**src/rtl/gpio_bank.sv**
```systemverilog
// Bank of WIDTH bidirectional GPIO pins on a zero-wait-state Wishbone-style slave bus.
// Provides direction control, atomic set/clear/toggle, synchronized inputs and edge interrupts.
module gpio_bank #(
  parameter int unsigned WIDTH       = 32,
  parameter int unsigned SYNC_STAGES = 2
) (
  input  logic             clk_i,
  input  logic             rst_ni,
  input  logic [3:0]       adr_i,
  input  logic             stb_i,
  input  logic             we_i,
  input  logic [3:0]       sel_i,
  input  logic [31:0]      dat_i,
  output logic [31:0]      dat_o,
  output logic             ack_o,
  output logic [WIDTH-1:0] gpio_o,
  output logic [WIDTH-1:0] gpio_oe_o,
  input  logic [WIDTH-1:0] gpio_i,
  output logic             irq_o
);

  localparam logic [3:0] AdrOut    = 4'd0;
  localparam logic [3:0] AdrIn     = 4'd1;
  localparam logic [3:0] AdrDir    = 4'd2;
  localparam logic [3:0] AdrSet    = 4'd3;
  localparam logic [3:0] AdrClr    = 4'd4;
  localparam logic [3:0] AdrTgl    = 4'd5;
  localparam logic [3:0] AdrRiseEn = 4'd6;
  localparam logic [3:0] AdrFallEn = 4'd7;
  localparam logic [3:0] AdrStat   = 4'd8;

  logic [WIDTH-1:0] out_q, out_d;
  logic [WIDTH-1:0] dir_q, dir_d;
  logic [WIDTH-1:0] rise_en_q, rise_en_d;
  logic [WIDTH-1:0] fall_en_q, fall_en_d;
  logic [WIDTH-1:0] stat_q, stat_d;
  logic [WIDTH-1:0] prev_q;
  logic [WIDTH-1:0] sync_q [SYNC_STAGES];

  logic [31:0]      lane_mask;
  logic [WIDTH-1:0] wmask;
  logic [WIDTH-1:0] wdata;
  logic [WIDTH-1:0] sync_val;
  logic [WIDTH-1:0] edge_evt;
  logic [WIDTH-1:0] stat_clr;
  logic             wr;
  logic [31:0]      rdata;

  assign lane_mask = {{8{sel_i[3]}}, {8{sel_i[2]}}, {8{sel_i[1]}}, {8{sel_i[0]}}};
  assign wmask     = lane_mask[WIDTH-1:0];
  assign wdata     = dat_i[WIDTH-1:0] & wmask;
  assign wr        = stb_i & we_i;

  assign sync_val  = sync_q[SYNC_STAGES-1];
  assign edge_evt  = (sync_val & ~prev_q & rise_en_q) | (~sync_val & prev_q & fall_en_q);

  always_comb begin
    out_d     = out_q;
    dir_d     = dir_q;
    rise_en_d = rise_en_q;
    fall_en_d = fall_en_q;
    stat_clr  = '0;
    if (wr) begin
      case (adr_i)
        AdrOut:    out_d     = (out_q & ~wmask) | wdata;
        AdrDir:    dir_d     = (dir_q & ~wmask) | wdata;
        AdrSet:    out_d     = out_q | wdata;
        AdrClr:    out_d     = out_q & ~wdata;
        AdrTgl:    out_d     = out_q ^ wdata;
        AdrRiseEn: rise_en_d = (rise_en_q & ~wmask) | wdata;
        AdrFallEn: fall_en_d = (fall_en_q & ~wmask) | wdata;
        AdrStat:   stat_clr  = wdata;
        default:   ;
      endcase
    end
    // A new edge event overrides a simultaneous write-1-to-clear.
    stat_d = (stat_q & ~stat_clr) | edge_evt;
  end

  always_ff @(posedge clk_i or negedge rst_ni) begin
    if (!rst_ni) begin
      out_q     <= '0;
      dir_q     <= '0;
      rise_en_q <= '0;
      fall_en_q <= '0;
      stat_q    <= '0;
      prev_q    <= '0;
      for (int i = 0; i < SYNC_STAGES; i++) begin
        sync_q[i] <= '0;
      end
    end else begin
      out_q     <= out_d;
      dir_q     <= dir_d;
      rise_en_q <= rise_en_d;
      fall_en_q <= fall_en_d;
      stat_q    <= stat_d;
      prev_q    <= sync_val;
      sync_q[0] <= gpio_i;
      for (int i = 1; i < SYNC_STAGES; i++) begin
        sync_q[i] <= sync_q[i-1];
      end
    end
  end

  always_comb begin
    rdata = '0;
    case (adr_i)
      AdrOut:    rdata[WIDTH-1:0] = out_q;
      AdrIn:     rdata[WIDTH-1:0] = sync_val;
      AdrDir:    rdata[WIDTH-1:0] = dir_q;
      AdrRiseEn: rdata[WIDTH-1:0] = rise_en_q;
      AdrFallEn: rdata[WIDTH-1:0] = fall_en_q;
      AdrStat:   rdata[WIDTH-1:0] = stat_q;
      default:   rdata = '0;
    endcase
  end

  assign dat_o     = rdata;
  assign ack_o     = stb_i;
  assign gpio_o    = out_q;
  assign gpio_oe_o = dir_q;
  assign irq_o     = |stat_q;

endmodule

```
**config.mk**
```make
export PLATFORM = asap7
export DESIGN_NAME = gpio_bank
export DESIGN_NICKNAME = d
export VERILOG_FILES = /design/src/rtl/gpio_bank.sv
export SDC_FILE = /design/constraint.sdc
export NUM_CORES = 1
export LEC_CHECK = 0
export CORE_AREA = 1 1 18.8 19
export CORNER = TC
export DETAILED_ROUTE_END_ITERATION = 8
export DIE_AREA = 0 0 19.8 20
export DONT_BUFFER_PORTS = 1
export GPL_TIMING_DRIVEN = 0
export PLACE_DENSITY = 0.77
export SLEW_MARGIN = 20
export SYNTH_ARGS = -nofsm -noshare
export SYNTH_HDL_FRONTEND = slang
export SYNTH_SLANG_ARGS = --single-unit
```
**constraint.sdc**
```tcl
# times in ps, capacitances in fF
create_clock -name clk_i -period 260 [get_ports clk_i]
set_input_delay 52 -clock clk_i [delete_from_list [all_inputs] [get_ports clk_i]]
set_output_delay 52 -clock clk_i [all_outputs]
set_load 1 [all_outputs]
```
# [Word level (Yosys, flattened, before mapping)]
# Cells that the tools add are included.
[op_classes] n_reduce_logical=7 n_mux=4 bitwise_logic=25 n_eq_ne=8
[op_table] operator="32-bit bitwise AND" count=11
[op_table] operator="32-bit bitwise OR" count=7
[op_table] operator="32-bit case mux with 6 select lines" count=1
[op_table] operator="32-bit NOT" count=5
[op_table] operator="32-bit case mux with 4 select lines" count=1
[op_table] operator="32-bit 2-to-1 mux" count=2
[op_table] operator="32-bit OR reduction" count=1
[op_table] operator="32-bit XOR" count=1
[op_table] operator="4-bit by 3-bit == test with 1-bit output, second input constant" count=4
[op_table] operator="4-bit by 2-bit == test with 1-bit output, second input constant" count=2
[op_table] operator="2-bit AND reduction" count=4
[op_table] operator="4-bit by 1-bit == test with 1-bit output, second input constant" count=1
[op_table] operator="4-bit == test, second input constant" count=1
[op_table] operator="4-bit logical NOT" count=1
[op_table] operator="4-bit nonzero test" count=1
[op_table] operator="1-bit bitwise AND" count=1
[word_totals] reg_bits=256 out_inout_bits=98 input_bits=76 word_cells=52

# [Longest topological paths before layout]
# Gate-level depths: netlist of run 1.
[logic_depth] ltp_word=6 ltp_mapped=9

# [Least setup slack after synthesis of run 1]
# No wires, ideal clock.
[synth_timing] path_kind="input -> output" from="input adr_i[0]" to="output dat_o[14]" arrival_ps=239.2 stages=7 t_required_ps=208.0 path_buffers=3 path_slack_ps=-31.2 path_cell_list="BUFx2 -> NAND2x1 -> OR3x1 -> BUFx2 -> BUFx2 -> OAI22x1 -> OR3x1"
[synth_via] elab_chain_len=2 word_cells_on_any_way=7
[synth_lines] item="start: declaration" line_no="9" text="input logic [3:0] adr_i,"
[synth_lines] item="4-bit == test (tied with other cells)" line_no="107" text="case (adr_i)"
[synth_lines] item="32-bit case mux with 6 select lines (*)" line_no="107"
[synth_lines] item="end: declaration" line_no="14" text="output logic [31:0] dat_o,"
# Every way passes the cells marked *; elsewhere a longest branch is shown, timed or not.

# [Final worst setup path of run 1]
[layout_timing] from="register stat_q[15]" to="output irq_o"
[layout_via] elab_chain_len=1
[layout_lines] item="start: declaration" line_no="36" text="logic [WIDTH-1:0] stat_q, stat_d;"
[layout_lines] item="start signal: assignment" line_no="96" text="stat_q <= stat_d;"
[layout_lines] item="32-bit OR reduction" line_no="122" text="assign irq_o = |stat_q;"
[layout_lines] item="end: declaration" line_no="19" text="output logic irq_o"
# No other way between the ends.

==> results of run 1 <==
==> placed cells by master (no fill, tap or decap), types with 9 or more instances in the layout <==
cell type and n:
DFFASRHQNx1 256, BUFx6f 13, AO21x2 14, OAI22x1 96
NAND2x1 63, OAI21x1 32, TIEHIx1 256, NOR2x1 90
BUFx2 369, INVx2 23, BUFx8 36, INVx3 10
OR3x1 77, AO21x1 163, AND3x1 47, BUFx3 88
OA21x2 37, AND2x2 9, AND4x1 33, INVx1 112
==> cell type report <==
cell class,count,area (um2)
fill,1445,81.9
clock buffer,54,8.22
sequential,256,97.0
multi-input combinational,681,68.5
tie,256,11.2
timing repair buffer,388,30.1
buffer,80,8.31
tap,132,3.85
clock inverter,3,0.539
inverter,144,6.90
==> registers in the layout, summed over array words and instances (netlist names) <==
| name | cells |
|---|---|
| fall_en_q | 32 |
| gpio_o | 32 |
| prev_q | 32 |
| gpio_oe_o | 32 |
| sync_q | 32 |
| stat_q | 32 |
| rise_en_q | 32 |
| sync_val | 32 |
==> layer usage <==
metal | global-route usage, % | up-vias
M1 | - | 5047
M2 | 31.1 | 7845
M3 | 30.8 | 1314
M4 | 4.49 | 169
M5 | 3.13 | 2
M6 | 0 | 0
M7 | 0 | -
==> metrics by stage <==
step	power, mW	utilization (%)
final	3.02	74.1
after global routing	3.09	74.1
after CTS	2.94	72.5
after detailed placement	1.79	61.5
after global placement	1.79	61.5
after floorplan	1.72	-
==> worst max path at each step <==
stage	endpoint	slack, ps	cells past startpoint
6_report	irq_o	-100	4
3_3_place_gp	stat_q[5]	-39	7
3_5_place_dp	stat_q[5]	-41	7
4_1_cts	irq_o	-98	4
2_1_floorplan	gpio_o[16]	-12	9
5_1_grt	irq_o	-105	4
==> power groups by stage <==
stage	Sequential (mW)	Clock [mW]	Combinational (mW)
2_1_floorplan	1.34	0	0.387
3_3_place_gp	1.36	0	0.429
3_5_place_dp	1.36	0	0.436
4_1_cts	1.33	1.02	0.585
5_1_grt	1.34	1.06	0.684
6_report	1.34	1.03	0.655
==> tightest hold or removal path: cells and delay by family <==
family | cells | cell delay [ps]
AND/OR/NAND/NOR | 1 | 27
buffers and inverters | 2 | 34
AO/OA/AOI/OAI | 1 | 9
==> cells by family after synthesis <==
kind of cell           Yosys count  share of synthesized area [%]
buffers and inverters          224                           7.23
DFF                            256                           54.4
other                            1                         0.0245
AOI/OAI and AO/OA              348                           21.5
and+or+nand+nor                333                           16.9
==> repair_timing <==
item	CTS	global route
endpoints found under the setup margin	35	77
pin swaps	31	16
hold buffers	296	16
setup buffers	44	33
cloned	0	0
gates resized for setup	25	21
hold endpoints to repair	448	143
==> flow_summary.ini, run 1 <==
[critical_path]
worstPathArrival_ps = 308
crit_buf_inv = 1
cpMostUsedCell = AND4x1
reg2reg_to = gpio_o[3]
crit_slowest_cell = DFFASRHQNx1
critPathCaptureType = primary output
r2r-start = gpio_o[3]
critPathRequiredTime_ps = 208
path_cells = AND4x1, AND5x2, AND4x1, INVx1
critPathLaunchType = register
path_delay_family = simple AND/OR/NAND/NOR gates
startpoint = stat_q[15]
worstPathMaxFanout = 2
rrSetupSlack_ps = 54
slowest_delay_ps = 70
reg2regPathDepth = 6
critPathKind = register to primary output

[sta]
maxSlewHeadroom_pct = 27.4
fin_tns_setup_ps = -982
setup_violations = 42
worstMarginPinSlew_ps = 232
slew_violations = 0
fin_skew_ps = 7.42
timing.final.crit_share_pct = 138
min_period_ps = 360
rsz0062_at_grt = yes
hold_viol_final = 0
fmax_mhz = 2780
setup_ws_ps = -100
holdWs_ps = 3.79

[floorplan]
fp.dieH_um = 20
die_w_um = 19.8
die_area_um2 = 396
ios = 174
rows = 66
initial_core_util_pct = 56.3
core-area_um2 = 317

[final_layout]
final_area_um2 = 235
final_nets = 1914
diodes = 0
stdcell_count = 1994
drive_above_1_share_pct = 33.3
area_growth_pct = 31.6

[placed_design]
pre_cts_slack_ps = -41.3
dp_hpwl_um = 2960
dp.cells = 1549
gp_congestion = 0.622
port-buffer-count = 0
postPlaceCellArea_um2 = 195

[synthesis]
synthTopCellsByArea = DFFASRHQNx1, AO21x1, OAI22x1
synth_common_cells = DFFASRHQNx1, AO21x1, INVx1
synth_ff_type = DFFASRHQNx1
yosysWarningCount = 1
ys_seq_area_share_pct = 54.4
synth_cells = 1162
async_reset_ff_share_pct = 100
synth_top_area_share_pct = 54.4
synth-seq-cells = 256
syn_area_per_cell_um2 = 0.153
synth_top_cell_by_area = DFFASRHQNx1
synth.most_common_cell = DFFASRHQNx1
yosysUniqueCellTypes = 28
syn-cell-area_um2 = 178

[detailed_routing]
routed_wirelength_um = 4810
drt-wirelength-per-cell_um = 2.41
viasPerCell = 7.21
drtPass1Iterations = 4
route.m3.wl_um = 2490
drtAntennaViolNets = 0
drt-m2-wl_um = 1420
drt_first_iter_violations = 384
routed-wl-m4_um = 725
drc_errors = 0
vias = 14377

[power]
p_per_area_nw_per_um2 = 12900
swShare_pct = 30.1
p_switching_mw = 0.908
ir_drop_uv = 4510
power_frac_comb_pct = 21.7
seq_power_share_pct = 44.3
clkPwrFrac_pct = 34.0
power.leakage_nw = 176
p_int_mw = 2.11

[clock_tree]
numCtsBuffers = 31
cts_root_buf = BUFx4
ctsLongestPathBuffers = 3
h-tree-depth = 1
cts_tree = built
clk_pin_slew_ps = 16
cts_sinks = 256
clkLatencyLatePin_ps = 105

[global_route]
grt_max_degree = 257
grt_pass1_wl_um = 7100
track_usage_pct = 14.2
grt_pass1_vias = 12983
grt_overflow = 0

[outcome]
violations = negative setup slack
status = finished with violations

[min_path]
worstHoldPathType = input pin to register
min_to = stat_q[20]
worstHoldStart = dat_i[20]
hold_path_depth = 4

[job]
max_cap_violations = 0
No activity file was read; power rests on OpenSTA's default activity.
==> run 2, diff against run 1 <==
MAX_ROUTING_LAYER = M5   (was unset)
==> run 2 against run 1 <==
Net effect:
- the run still ends with negative setup slack unresolved
- final area fell by 0.17%
- critical path type unchanged
- first-iteration DRC count rose by 2.3%
- sequential share of layout area rose by 0.072 points
- largest power group unchanged
- worst setup slack improved by 2.5 ps
==> flow_summary.ini, run 2 (synthesized netlist as in run 1, its figures left out) <==
[outcome]
status = finished with violations
violations = negative setup slack

[clock_tree]
cts_tree = built
clkLatencyLatePin_ps = 106
cts_root_buf = BUFx4
ctsLongestPathBuffers = 3
clk_pin_slew_ps = 16
cts_sinks = 256
h-tree-depth = 1
numCtsBuffers = 31

[sta]
slew_violations = 0
holdWs_ps = 3.54
timing.final.crit_share_pct = 137
fmax_mhz = 2800
worstMarginPinSlew_ps = 219
rsz0062_at_grt = yes
fin_tns_setup_ps = -965
min_period_ps = 357
setup_violations = 43
setup_ws_ps = -97.4
hold_viol_final = 0
fin_skew_ps = 7.98
maxSlewHeadroom_pct = 31.6

[global_route]
m4_usage_pct = 4.29
track_usage_pct = 18.6
grt_use_m2_pct = 31.3
grt_pass1_wl_um = 7110
grt_pass1_vias = 12944
m3_usage_pct = 31.1
grt_overflow = 0
grt_max_degree = 257
grt_busiest_layer = M2

[job]
max_cap_violations = 0

[critical_path]
critPathKind = register to primary output
crit_buf_inv = 1
path_delay_family = simple AND/OR/NAND/NOR gates
cpMostUsedCell = AND4x1
critPathCaptureType = primary output
critPathRequiredTime_ps = 208
crit_slowest_cell = DFFASRHQNx1
slowest_delay_ps = 70
path_cells = AND4x1, AND5x2, AND4x1, INVx1
critPathLaunchType = register
worstPathArrival_ps = 305
worstPathMaxFanout = 2

[floorplan]
core-area_um2 = 317
rows = 66
die_w_um = 19.8
fp.dieH_um = 20
die_area_um2 = 396
ios = 174
initial_core_util_pct = 56.3

[final_layout]
final_area_um2 = 234
diodes = 0
utilization_pct = 74.0
final_nets = 1909
drive_above_1_share_pct = 33.1
most-common-layout-cells = BUFx2, DFFASRHQNx1, TIEHIx1, AO21x1, INVx1
fillers = 1447
stdcell_count = 1989
final_common_cell = BUFx2
area_growth_pct = 31.4

[detailed_routing]
vias = 14337
drtPass1Iterations = 4
drt-wirelength-per-cell_um = 2.41
drc_errors = 0
drt_first_iter_violations = 393
drtAntennaViolNets = 0
viasPerCell = 7.21
routed_wirelength_um = 4800

[placed_design]
port-buffer-count = 0
postPlaceCellArea_um2 = 195
dp_hpwl_um = 2960
dp.cells = 1549
gp_congestion = 0.658

[power]
p_per_area_nw_per_um2 = 12900
p_int_mw = 2.11
clkPwrFrac_pct = 34.0
swShare_pct = 30.1
power.leakage_nw = 176
seq_power_share_pct = 44.3
power_frac_comb_pct = 21.7
ir_drop_uv = 4510
p_switching_mw = 0.907

[min_path]
worstHoldPathType = input pin to register
run 2: cell count changes in the layout (fill, tap and decap cells not counted):
cell,delta
BUFx2,-2
BUFx3,-3
run 2: metrics by stage:
step                power (mW)  setup slack (ps)
CTS                       2.94             -98.0
global route              3.09              -106
floorplan                 1.72             -12.2
detailed placement        1.79             -41.4
finish                    3.02             -97.4
global placement          1.79             -39.2
run 2: final timing paths:
path                       startpoint            to  slack, ps  cells after the start
min in group asynchronous      rst_ni    sync_q[58]         11                      5
max                        stat_q[15]         irq_o        -97                      4
max reg2reg                 gpio_o[3]     gpio_o[3]         53                      6
min reg2reg                sync_q[62]  sync_val[30]         43                      1
max in group asynchronous      rst_ni  rise_en_q[9]         63                      6
min                         dat_i[20]    stat_q[20]          4                      4
run 2: layout make-up:
class | instances | area (um2) | area share (%)
Buffer | 80 | 8.31 | 3.55
Clock buffer | 54 | 8.22 | 3.51
Clock inverter | 3 | 0.539 | 0.230
Inverter | 144 | 6.90 | 2.94
Multi-Input combinational cell | 681 | 68.5 | 29.3
Sequential cell | 256 | 97.0 | 41.4
Tap cell | 132 | 3.85 | 1.64
Tie cell | 256 | 11.2 | 4.78
Timing Repair Buffer | 383 | 29.7 | 12.7
run 2: routing by layer:
metal  routed length [um]  share of wire, %  up-vias
M2                   1430                30     7850
M6                      0                 0        0
M1                      -                 -     5037
M3                   2500                52     1280
M7                      0                 0        -
M4                    721                15      170
M5                    151               3.1        0
run 2: worst register-to-register path, stage delays in order (launching register included):
cell and delay [ps]:
DFFASRHQNx1 65, BUFx3 27, BUFx3 17, BUFx3 17, AO21x1 18, AND4x1 31
OR3x1 17
run 2: power groups by stage:
stage | clock (mW) | combinational [mW] | sequential (mW)
floorplan | 0 | 0.387 | 1.34
global placement | 0 | 0.429 | 1.36
detailed placement | 0 | 0.436 | 1.36
CTS | 1.02 | 0.585 | 1.33
global route | 1.06 | 0.684 | 1.34
finish | 1.03 | 0.654 | 1.34
run 2: what timing repair did:
action	in CTS	in global routing
resized for setup	25	21
setup buffers	44	30
hold endpoints to repair	448	150
hold buffers	296	14
pin swaps	31	14
endpoints found under the setup margin	36	77
==> run 3, diff against run 2 <==
CORE_AREA = 1 1 18 18.2   (was 1 1 18.8 19)
DIE_AREA = 0 0 19 19.2   (was 0 0 19.8 20)
PLACE_DENSITY = 0.8   (was 0.77)
clock period = 360 ps   (was 260 ps; I/O delays follow)
==> run 3 against run 2 <==
Net effect:
- the flow still finishes with violations (negative setup slack)
- register-to-register slack better by 130 ps
- largest cell class unchanged
- first-iteration DRC count down 12%
- clock power down 31%
==> flow_summary.ini, run 3 (synthesized netlist as in run 1, its figures left out) <==
[outcome]
status = finished with violations
violations = negative setup slack

[critical_path]
slowest_delay_ps = 73
path_cells = AND4x1, AND5x2, AND4x1, INVx1
worstPathArrival_ps = 301
path_delay_family = simple AND/OR/NAND/NOR gates
cpMostUsedCell = AND4x1
critPathRequiredTime_ps = 288
crit_slowest_cell = DFFASRHQNx1
critPathCaptureType = primary output
crit_buf_inv = 1
critPathLaunchType = register
critPathKind = register to primary output
worstPathMaxFanout = 2

[sta]
slew_violations = 0
timing.final.crit_share_pct = 104
rsz0062_at_grt = yes
worstMarginPinSlew_ps = 279
hold_viol_final = 0
setup_violations = 1
setup_ws_ps = -12.7
fmax_mhz = 2680
fin_skew_ps = 4.65
min_period_ps = 373
fin_tns_setup_ps = -12.7
maxSlewHeadroom_pct = 12.9

[placed_design]
dp.cells = 1543
postPlaceCellArea_um2 = 193
port-buffer-count = 0
gp_congestion = 0.653
dp_hpwl_um = 2930
pre_cts_slack_ps = -7.65

[detailed_routing]
drt-wirelength-per-cell_um = 2.44
drt_first_iter_violations = 346
routed-wl-m4_um = 730
drc_errors = 0
viasPerCell = 7.35
drt-m2-wl_um = 1300
vias = 13492
route.m3.wl_um = 2240
routed_wirelength_um = 4480
drtPass1Iterations = 4
drtAntennaViolNets = 0

[floorplan]
fp.dieH_um = 19.2
ios = 174
rows = 63
die_w_um = 19
initial_core_util_pct = 61.8
core-area_um2 = 288
die_area_um2 = 365

[clock_tree]
numCtsBuffers = 30
clkLatencyLatePin_ps = 104
cts_tree = built
cts_sinks = 256
clk_pin_slew_ps = 16
h-tree-depth = 1
ctsLongestPathBuffers = 3
cts_root_buf = BUFx4

[global_route]
m4_usage_pct = 4.43
grt_use_m2_pct = 32.7
grt_overflow = 0
m3_usage_pct = 30.1
grt_pass1_vias = 12166
grt_max_degree = 257
track_usage_pct = 18.9
grt_pass1_wl_um = 6640
grt_busiest_layer = M2

[final_layout]
drive_above_1_share_pct = 25.7
final_nets = 1762
fillers = 1317
final_area_um2 = 220
stdcell_count = 1836
most-common-layout-cells = BUFx2, DFFASRHQNx1, TIEHIx1, AO21x1, INVx1
area_growth_pct = 23.3
diodes = 0
final_common_cell = BUFx2

[min_path]
worstHoldPathType = input pin to register

[power]
p_switching_mw = 0.617
power.leakage_nw = 154
clkPwrFrac_pct = 34.1
power_frac_comb_pct = 19.3
p_per_area_nw_per_um2 = 9440
p_int_mw = 1.46
ir_drop_uv = 4670
seq_power_share_pct = 46.6
swShare_pct = 29.7

[job]
max_cap_violations = 0
-- run 3: power groups by stage --
stage	combinational, mW	clock (mW)	sequential (mW)
floorplan	0.276	0	0.966
global placement	0.306	0	0.980
detailed placement	0.310	0	0.982
CTS	0.368	0.707	0.965
global route	0.420	0.735	0.974
finish	0.400	0.709	0.968
-- run 3: final timing paths --
check / from / to / slack (ps) / cells after the start
worst max register to register: sync_val[31] / stat_q[31] / 188 / 4
worst min-delay path: gpio_i[21] / sync_q[53] / 4 / 3
min in group asynchronous: rst_ni / sync_q[60] / 10 / 3
worst min register to register: sync_q[41] / sync_val[9] / 43 / 1
worst max-delay path: stat_q[15] / irq_o / -13 / 4
max in group asynchronous: rst_ni / fall_en_q[12] / 237 / 4
-- run 3: routing by layer --
| layer | part of all wire [%] | up-vias |
|---|---|---|
| M7 | 0 | - |
| M6 | 0 | 0 |
| M5 | 4.4 | 0 |
| M4 | 16 | 188 |
| M3 | 50 | 1307 |
| M2 | 29 | 7254 |
| M1 | - | 4743 |
-- run 3: final cells by class --
type | instances | area (um2) | share of cell area [%]
tap | 126 | 3.67 | 1.67
buffer | 80 | 6.63 | 3.02
clock inverter | 1 | 0.0729 | 0.0331
tie | 256 | 11.2 | 5.09
timing repair buffer | 237 | 18.2 | 8.29
inverter | 144 | 6.33 | 2.88
multi-input combinational | 681 | 68.7 | 31.2
clock buffer | 55 | 8.06 | 3.67
sequential | 256 | 97.0 | 44.1
-- run 3: metrics by stage --
step / total power, mW / hold WS [ps] / utilization, %
floorplan: 1.24 / 46.6 / -
global placement: 1.29 / 46.7 / 67.0
detailed placement: 1.29 / 46.9 / 67.0
CTS: 2.04 / -49.0 / 74.9
global route: 2.13 / 0.0989 / 76.3
finish: 2.08 / 4.38 / 76.3
-- run 3: repair_timing --
action,4_1_cts,5_1_grt
endpoints found under the setup margin,11,26
gates resized for setup,3,3
hold buffers,183,37
setup buffers,13,2
pin swaps,5,1
endpoints found under the hold margin,436,103
-- run 3: worst reg2reg max path, delay by kind of cell, from the launching register on --
kind                   cells  stage delay [ps]
flip-flops                 1               68
AND/OR/NAND/NOR            1               33
AO/OA/AOI/OAI              2               28
buffers and inverters      1               23
